### config.mk
export PLATFORM = ihp-sg13g2
export DESIGN_NAME = gpio_pattern_sequencer
export DESIGN_NICKNAME = d
export VERILOG_FILES = /design/src/rtl/gpio_pattern_sequencer.sv
export SDC_FILE = /design/constraint.sdc
export NUM_CORES = 1
export LEC_CHECK = 0
export ABC_AREA = 1
export BUFFER_PORTS_ARGS = -buffer_cell sg13g2_buf_1
export CELL_PAD_IN_SITES_DETAIL_PLACEMENT = 1
export CELL_PAD_IN_SITES_GLOBAL_PLACEMENT = 2
export CORE_MARGIN = 25
export CORE_UTILIZATION = 37
export DETAILED_ROUTE_END_ITERATION = 16
export HOLD_SLACK_MARGIN = 0.12
export PLACE_DENSITY_LB_ADDON = 0.1
export SYNTH_ARGS = -nofsm -noshare
export SYNTH_HDL_FRONTEND = slang
export SYNTH_SLANG_ARGS = --single-unit
### constraint.sdc
create_clock -name clk -period 2.8 [get_ports clk]
set_input_delay 0.56 -clock clk [delete_from_list [all_inputs] [get_ports clk]]
set_output_delay 0.56 -clock clk [all_outputs]
set_load 0.01 [all_outputs]
### src/rtl/gpio_pattern_sequencer.sv
// One-hot GPIO pin sequencer: walks a single high pin across the pad bus with a
// programmable per-pin dwell, in forward, reverse, wrapping or ping-pong order.
module gpio_pattern_sequencer #(
   parameter int NUM_PINS       = 34,
   parameter int PRESCALE_W     = 14,
   parameter int TICKS_PER_UNIT = 10000
) (
   input  logic                        clk,
   input  logic                        rst,
   input  logic                        en,
   input  logic                        start,
   input  logic                        stop,
   input  logic [1:0]                  mode,
   input  logic [PRESCALE_W-1:0]       prescaler,
   output logic [NUM_PINS-1:0]         gpio_out,
   output logic [NUM_PINS-1:0]         gpio_oeb,
   output logic                        done,
   output logic                        busy,
   output logic [$clog2(NUM_PINS)-1:0] cur_pin
);

   localparam int IW = $clog2(NUM_PINS);
   localparam int DW = PRESCALE_W + $clog2(TICKS_PER_UNIT) + 1;
   localparam logic [IW-1:0]       LAST = IW'(NUM_PINS - 1);
   localparam logic [NUM_PINS-1:0] PIN0 = NUM_PINS'(1);

   typedef enum logic {IDLE, RUN} state_t;
   typedef enum logic [1:0] {
      MODE_FWD  = 2'b00,
      MODE_REV  = 2'b01,
      MODE_WRAP = 2'b10,
      MODE_PING = 2'b11
   } mode_t;

   state_t                  state;
   mode_t                   run_mode;
   logic [IW-1:0]           idx;
   logic                    dir_up;
   logic [DW-1:0]           tick_cnt;
   logic [DW-1:0]           dwell_last;
   logic                    start_q;

   logic [PRESCALE_W-1:0]   presc_eff;
   logic [DW-1:0]           dwell_new;
   logic [IW-1:0]           launch_idx;
   logic [IW-1:0]           step_idx;
   logic                    step_dir;
   logic                    step_pass;
   logic                    step_finish;

   assign gpio_oeb = en ? '0 : '1;
   assign cur_pin  = idx;

   // Dwell length and first pin for a run launched this cycle.
   always_comb begin
      presc_eff  = (prescaler == '0) ? PRESCALE_W'(1) : prescaler;
      dwell_new  = DW'(presc_eff) * DW'(TICKS_PER_UNIT);
      launch_idx = (mode == 2'b01) ? LAST : '0;
   end

   // Where the index goes when the current pin's dwell expires.
   always_comb begin
      step_idx    = idx;
      step_dir    = dir_up;
      step_pass   = 1'b0;
      step_finish = 1'b0;
      case (run_mode)
         MODE_FWD: begin
            if (idx == LAST) step_finish = 1'b1;
            else             step_idx    = idx + 1'b1;
         end
         MODE_REV: begin
            if (idx == '0) step_finish = 1'b1;
            else           step_idx    = idx - 1'b1;
         end
         MODE_WRAP: begin
            if (idx == LAST) begin
               step_idx  = '0;
               step_pass = 1'b1;
            end else begin
               step_idx  = idx + 1'b1;
            end
         end
         MODE_PING: begin
            if (dir_up) step_idx = (idx == LAST) ? LAST - 1'b1 : idx + 1'b1;
            else        step_idx = idx - 1'b1;
            // Landing on pin 0 ends a pass; this also covers NUM_PINS == 2.
            if (step_idx == '0) begin
               step_dir  = 1'b1;
               step_pass = 1'b1;
            end else if (dir_up && idx == LAST) begin
               step_dir  = 1'b0;
            end
         end
         default: step_finish = 1'b1;
      endcase
   end

   // Control FSM; every output register is loaded with its next-cycle value.
   always_ff @(posedge clk) begin
      if (rst) begin
         state      <= IDLE;
         run_mode   <= MODE_FWD;
         idx        <= '0;
         dir_up     <= 1'b1;
         tick_cnt   <= '0;
         dwell_last <= '0;
         start_q    <= 1'b0;
         done       <= 1'b0;
         busy       <= 1'b0;
         gpio_out   <= '0;
      end else begin
         start_q <= start;
         done    <= 1'b0;
         if (stop || !en) begin
            state    <= IDLE;
            idx      <= '0;
            tick_cnt <= '0;
            busy     <= 1'b0;
            gpio_out <= '0;
         end else begin
            case (state)
               IDLE: begin
                  if (start && !start_q) begin
                     state      <= RUN;
                     run_mode   <= mode_t'(mode);
                     dwell_last <= dwell_new - 1'b1;
                     idx        <= launch_idx;
                     dir_up     <= 1'b1;
                     tick_cnt   <= '0;
                     busy       <= 1'b1;
                     gpio_out   <= PIN0 << launch_idx;
                  end
               end
               RUN: begin
                  if (tick_cnt == dwell_last) begin
                     tick_cnt <= '0;
                     if (step_finish) begin
                        state    <= IDLE;
                        idx      <= '0;
                        busy     <= 1'b0;
                        gpio_out <= '0;
                        done     <= 1'b1;
                     end else begin
                        idx      <= step_idx;
                        dir_up   <= step_dir;
                        gpio_out <= PIN0 << step_idx;
                        done     <= step_pass;
                     end
                  end else begin
                     tick_cnt <= tick_cnt + 1'b1;
                  end
               end
               default: state <= IDLE;
            endcase
         end
      end
   end

endmodule

# Yosys cells after proc, flatten, opt, wreduce, memory -nomap -nowiden
# Cells that the tools add are included.
dict set report totals {
  regBits 105
  input_bits 21
  out_inout_bits 76
  word_cells 88
}
dict set report op_classes {
  add_sub_neg 4
  mul 1
  n_eq_ne 12
  shifts 2
  n_mux 41
  bitwise 3
  n_reduce_logical 15
}
# cell count
set op_table {}
lappend op_table {{$mux W34} 4}
lappend op_table {{$pmux W34 S2} 1}
lappend op_table {{$shl A1 B6 Y34 const A} 2}
lappend op_table {{$mux W6} 10}
lappend op_table {{$mux W29} 2}
lappend op_table {{$pmux W29 S2} 1}
lappend op_table {{$add A29 B1 Y29 const B} 1}
lappend op_table {{$eq A29 B29 Y1} 1}
lappend op_table {{$sub A28 B1 Y29 const B} 1}
lappend op_table {{$mul A14 B10 Y24 const B} 1}
lappend op_table {{$pmux W6 S4} 1}
lappend op_table {{$mux W1} 15}
lappend op_table {{$logic_not A14 Y1} 1}
lappend op_table {{$mux W14} 1}
lappend op_table {{$logic_not A6 Y1} 2}
lappend op_table {{$pmux W6 S2} 1}
lappend op_table {{$pmux W1 S2} 5}
lappend op_table {{$add A6 B1 Y6 const B} 1}
lappend op_table {{$eq A6 B6 Y1 const B} 1}
lappend op_table {{$ne A2 B1 Y1 const B} 3}
lappend op_table {{$reduce_and A3 Y1} 2}
lappend op_table {{$reduce_and A6 Y1} 1}
lappend op_table {{$sub A6 B1 Y6 const B} 1}
lappend op_table {{$eq A2 B1 Y1 const B} 2}
lappend op_table {{11 further kinds} 17}

# Longest topological paths before layout
dict set report logic_depth {
  depth_word 10
  mapped_depth 33
  mapped_depth_nobuf 32
}

# Least setup slack after synthesis
# OpenSTA, ideal clock, no wires.
dict set report synth_path {
  kind {in2reg}
  start {input port prescaler[11]}
  end {register dwell_last[26]}
  setup_time_ps 123
  arrival_ps 2375
  t_required_ps 2677
  setup_slack_ps 302
  path_stages 32
  path_buffers 3
  path_cell_list {buf_4 nor2_2 nand2_1 nor2_2 nand2_2 nand2_2 nand2b_2 nand3b_1 buf_4 nand3_1 buf_4 nand2_1 nand2_2 nand3_1 nand2_2 nand2b_1 nand2_2 nand2_1 nand2_2 nand2_2 nand2_2 nand2_2 nand2_2 nand2_2 nand2_2 nand2_2 nand2_2 nand2_2 nand2_1 nand2_1 nand2_2 a21oi_2}
}
dict set report synth_via {
  elab_chain_cells 4
}
# item line_no
set synth_lines {}
lappend synth_lines {{from (decl)} 14} ;# input logic [PRESCALE_W-1:0] prescaler,
lappend synth_lines {{$logic_not A14 Y1} 56} ;# presc_eff = (prescaler == '0) ? PRESCALE_W'(1) : prescaler;
lappend synth_lines {{$mux W14 (*)} 56}
lappend synth_lines {{$mul A14 B10 Y24 (*)} 57} ;# dwell_new = DW'(presc_eff) * DW'(TICKS_PER_UNIT);
lappend synth_lines {{$sub A28 B1 Y29 (*)} 127} ;# dwell_last <= dwell_new - 1'b1;
lappend synth_lines {{to (signal assigned)} 127}
lappend synth_lines {{to (decl)} 40} ;# logic [DW-1:0] dwell_last;
# Every way passes the cells marked *; elsewhere a longest branch is shown, timed or not.
# A chain may end at the register's enable or synchronous reset.

# Worst setup path after layout
dict set report layout_path {
  start {input port prescaler[8]}
  end {register dwell_last[26]}
}
# Same word-level chain as after synthesis.

==> impl_metrics.json <==
{
  "drt_iter0_markers": 333,
  "placed_cell_area_um2": 16200,
  "numCtsBuffers": 17,
  "clk_pin_slew_worst_paths_ns": 0.03,
  "portBuffers": 96,
  "drtAntennaViolNets": 0,
  "grt_overflow": 0,
  "finalSetupTns_ns": 0,
  "relSlewSlack": 0.875,
  "setup.worst_path.class": "primary input to register",
  "start_util": 0.375,
  "wl_um": 32400,
  "setup_viol": 0,
  "synth-seq-cells": 101,
  "ys_types": 35,
  "final-hold-violation-count": 0,
  "syn2layout_area_growth_pct": 16.4,
  "endpoint_kind": "register",
  "worstSetupStartpointType": "primary input",
  "final_common_cell": "buf_1",
  "cp.required_ns": 3.00,
  "dr.pass1.iters": 4,
  "fmax_mhz": 393,
  "die_w_um": 249,
  "vias": 7698,
  "cts_tree": "built",
  "dr_wl_metal3_um": 13100,
  "finalWeightedCongestion": 0.513,
  "placedCellCount": 1411,
  "yosysSeqAreaShare": 0.339,
  "wl_metal4_um": 417,
  "grt_pass1_vias": 8174,
  "path_delay_family": "simple AND/OR/NAND/NOR gates",
  "hp-class": "register to register",
  "dieHeight_um": 249,
  "cts.sinks": 101,
  "fin_area_um2": 17000,
  "report.final.slew_viol_count": 0,
  "clk_latency_ns": 0.31,
  "failed_checks": "max-fanout violations",
  "coreArea_um2": 39000,
  "rows": 52,
  "slowest_delay_ns": 0.17,
  "regArea_um2": 4950,
  "ys_warn_count": 1,
  "power_density_nw_per_um2": 270,
  "irDropWorstVdd_mv": 12.2,
  "holdWs_ns": 0.286,
  "synthCells": 1164,
  "slowest_stage": "xor2_1",
  "drc": 0,
  "place_hpwl_um": 27900,
  "drt-vias-per-instance": 5.34,
  "drv_fanout": 1,
  "maxCapViolCount": 0,
  "period_needed_ns": 2.54,
  "drive_gt1_frac": 0.0867,
  "outcome": "finished with violations",
  "tap_cells": 0,
  "grtUsageTotal": 0.0706,
  "mostFrequentLayoutCells": "buf_1 (218), nand2_1 (190), inv_1 (135), nor2_1 (106)",
  "worstPathArrival_ns": 2.74,
  "p_leak_nw": 1290,
  "cts_root_buf": "buf_8",
  "critPathMostFrequentCell": "nand2_2",
  "die_area_um2": 61900,
  "grt_start_max_net_pins": 17,
  "worstMarginPinSlew_ns": 0.313,
  "clock_skew_ns": 0.0288,
  "fin_cells": 1441,
  "worst-path-buf-inv": 4,
  "finalCritPeriodShare": 0.909,
  "wl_metal2_um": 18900,
  "ctsHoldBuffers": 0,
  "multi_input_area_um2": 8130,
  "antennaDiodeCount": 0,
  "syn_area_um2": 14600,
  "wl_per_cell_um": 22.5,
  "nNetsFinal": 1453,
  "ios": 97,
  "htreeDepth": 4,
  "crit_fanout": 4,
  "fill_cells": 2995,
  "syn_area_per_cell_um2": 12.6,
  "cts.path.max_buffers": 2,
  "grt_first_pass_wirelength_um": 51900,
  "antenna_found_initial": 0
}
==> worst reg2reg max path, stage by stage, from the launching register on <==
cell	delay (ns)
dfrbpq_1	0.20
nand2_2	0.07
nor2_1	0.10
nand2_2	0.09
nor2_2	0.10
nand2_2	0.07
nor2_2	0.08
nand2_1	0.10
nor2_2	0.11
nand3_1	0.10
nor2_1	0.10
nand2_1	0.09
nor2_1	0.07
nand3_1	0.07
inv_1	0.04
nand4_1	0.10
nor3_1	0.13
nand3_1	0.09
nor4_1	0.18
xor2_1	0.15
nand2_1	0.07
a21oi_1	0.07
==> kinds of logic after synthesis <==
kind of cell           share of synthesized area
AO/OA/AOI/OAI                              0.121
multiplexers                             0.00248
buffers and inverters                      0.105
XOR/XNOR                                   0.102
flip-flops                                 0.339
AND/OR/NAND/NOR                            0.330
other                                   0.000497
==> cell type report <==
cell class	instances	area share
tie cells	101	0.0431
flip-flops and latches	101	0.291
clock inverters	11	0.00352
inverters	134	0.0444
clock buffers	17	0.0441
multi-input cells	854	0.478
repair buffers	223	0.0963
==> state kept, by name, indices dropped and copies added, names as in the netlist <==
| signal | flops |
|---|---|
| state | 1 |
| dwell_last | 25 |
| cur_pin | 6 |
| dir_up | 1 |
| done | 1 |
| busy | 1 |
| tick_cnt | 29 |
| gpio_out | 34 |
| run_mode | 2 |
| start_q | 1 |
==> metal layers <==
layer   global-route usage  vias up  share of wire
Metal4                   0        0          0.013
Metal3               0.103       52           0.40
Metal2               0.188     3425           0.58
Metal1                   -     4221              -
Metal5                   0        -              0
==> per-stage QoR <==
step | utilization | power (W) | setup slack, ns
after floorplan | - | 0.00300 | 0.302
after CTS | 0.436 | 0.00463 | 0.195
after detailed placement | 0.415 | 0.00330 | -0.119
after global placement | 0.415 | 0.00328 | -0.00693
after global routing | 0.437 | 0.00485 | -0.00460
final | 0.437 | 0.00459 | 0.256
==> path summary, 6_finish.rpt <==
kind | from | to | slack [ns] | depth (start not counted)
max | prescaler[8] | dwell_last[26] | 0.26 | 25
min | gpio_out[2] | gpio_out[2] | 0.29 | 2
max reg2reg | tick_cnt[1] | tick_cnt[28] | 0.50 | 21
min reg2reg | gpio_out[2] | gpio_out[2] | 0.29 | 2
==> repair_timing <==
action                                  in CTS  in global routing
gates resized for setup                      0                  1
endpoints found under the setup margin       0                  5
setup buffers                                0                  2
==> cell usage after synthesis <==
master,count,area (um2)
nand2_1,190,1380
inv_1,124,675
nor2_1,106,769
dfrbpq_1,101,4950
o21ai_1,90,816
nand3_1,73,662
a21oi_1,71,644
nand2_2,61,664
buf_1,58,421
xnor2_1,58,842
xor2_1,45,653
nor3_1,35,318
nand2b_1,25,227
nor2_2,16,174
nor2b_1,14,127
a221oi_1,10,145
and2_1,10,90.7
nand4_1,10,109
inv_2,8,58.1
nand3b_1,7,88.9
a22oi_1,6,65.1
buf_4,6,87.1
nor2b_2,6,76.2
a21oi_2,5,72.6
buf_8,5,118
nor4_1,5,54.4
nand2b_2,4,58.1
buf_16,3,136
a21o_1,2,25.4
buf_2,2,18.1
inv_4,2,21.8
mux2_1,2,36.3
or2_1,2,18.1
and2_2,1,10.9
tiehi,1,7.26
==> power breakdown <==
group	internal, W	switching [W]	total, W
logic	0.000535	0.000737	0.00127
clock network	0.000868	0.000442	0.00131
registers	0.00199	0.0000161	0.00200
No activity file was read; power rests on OpenSTA's default activity.
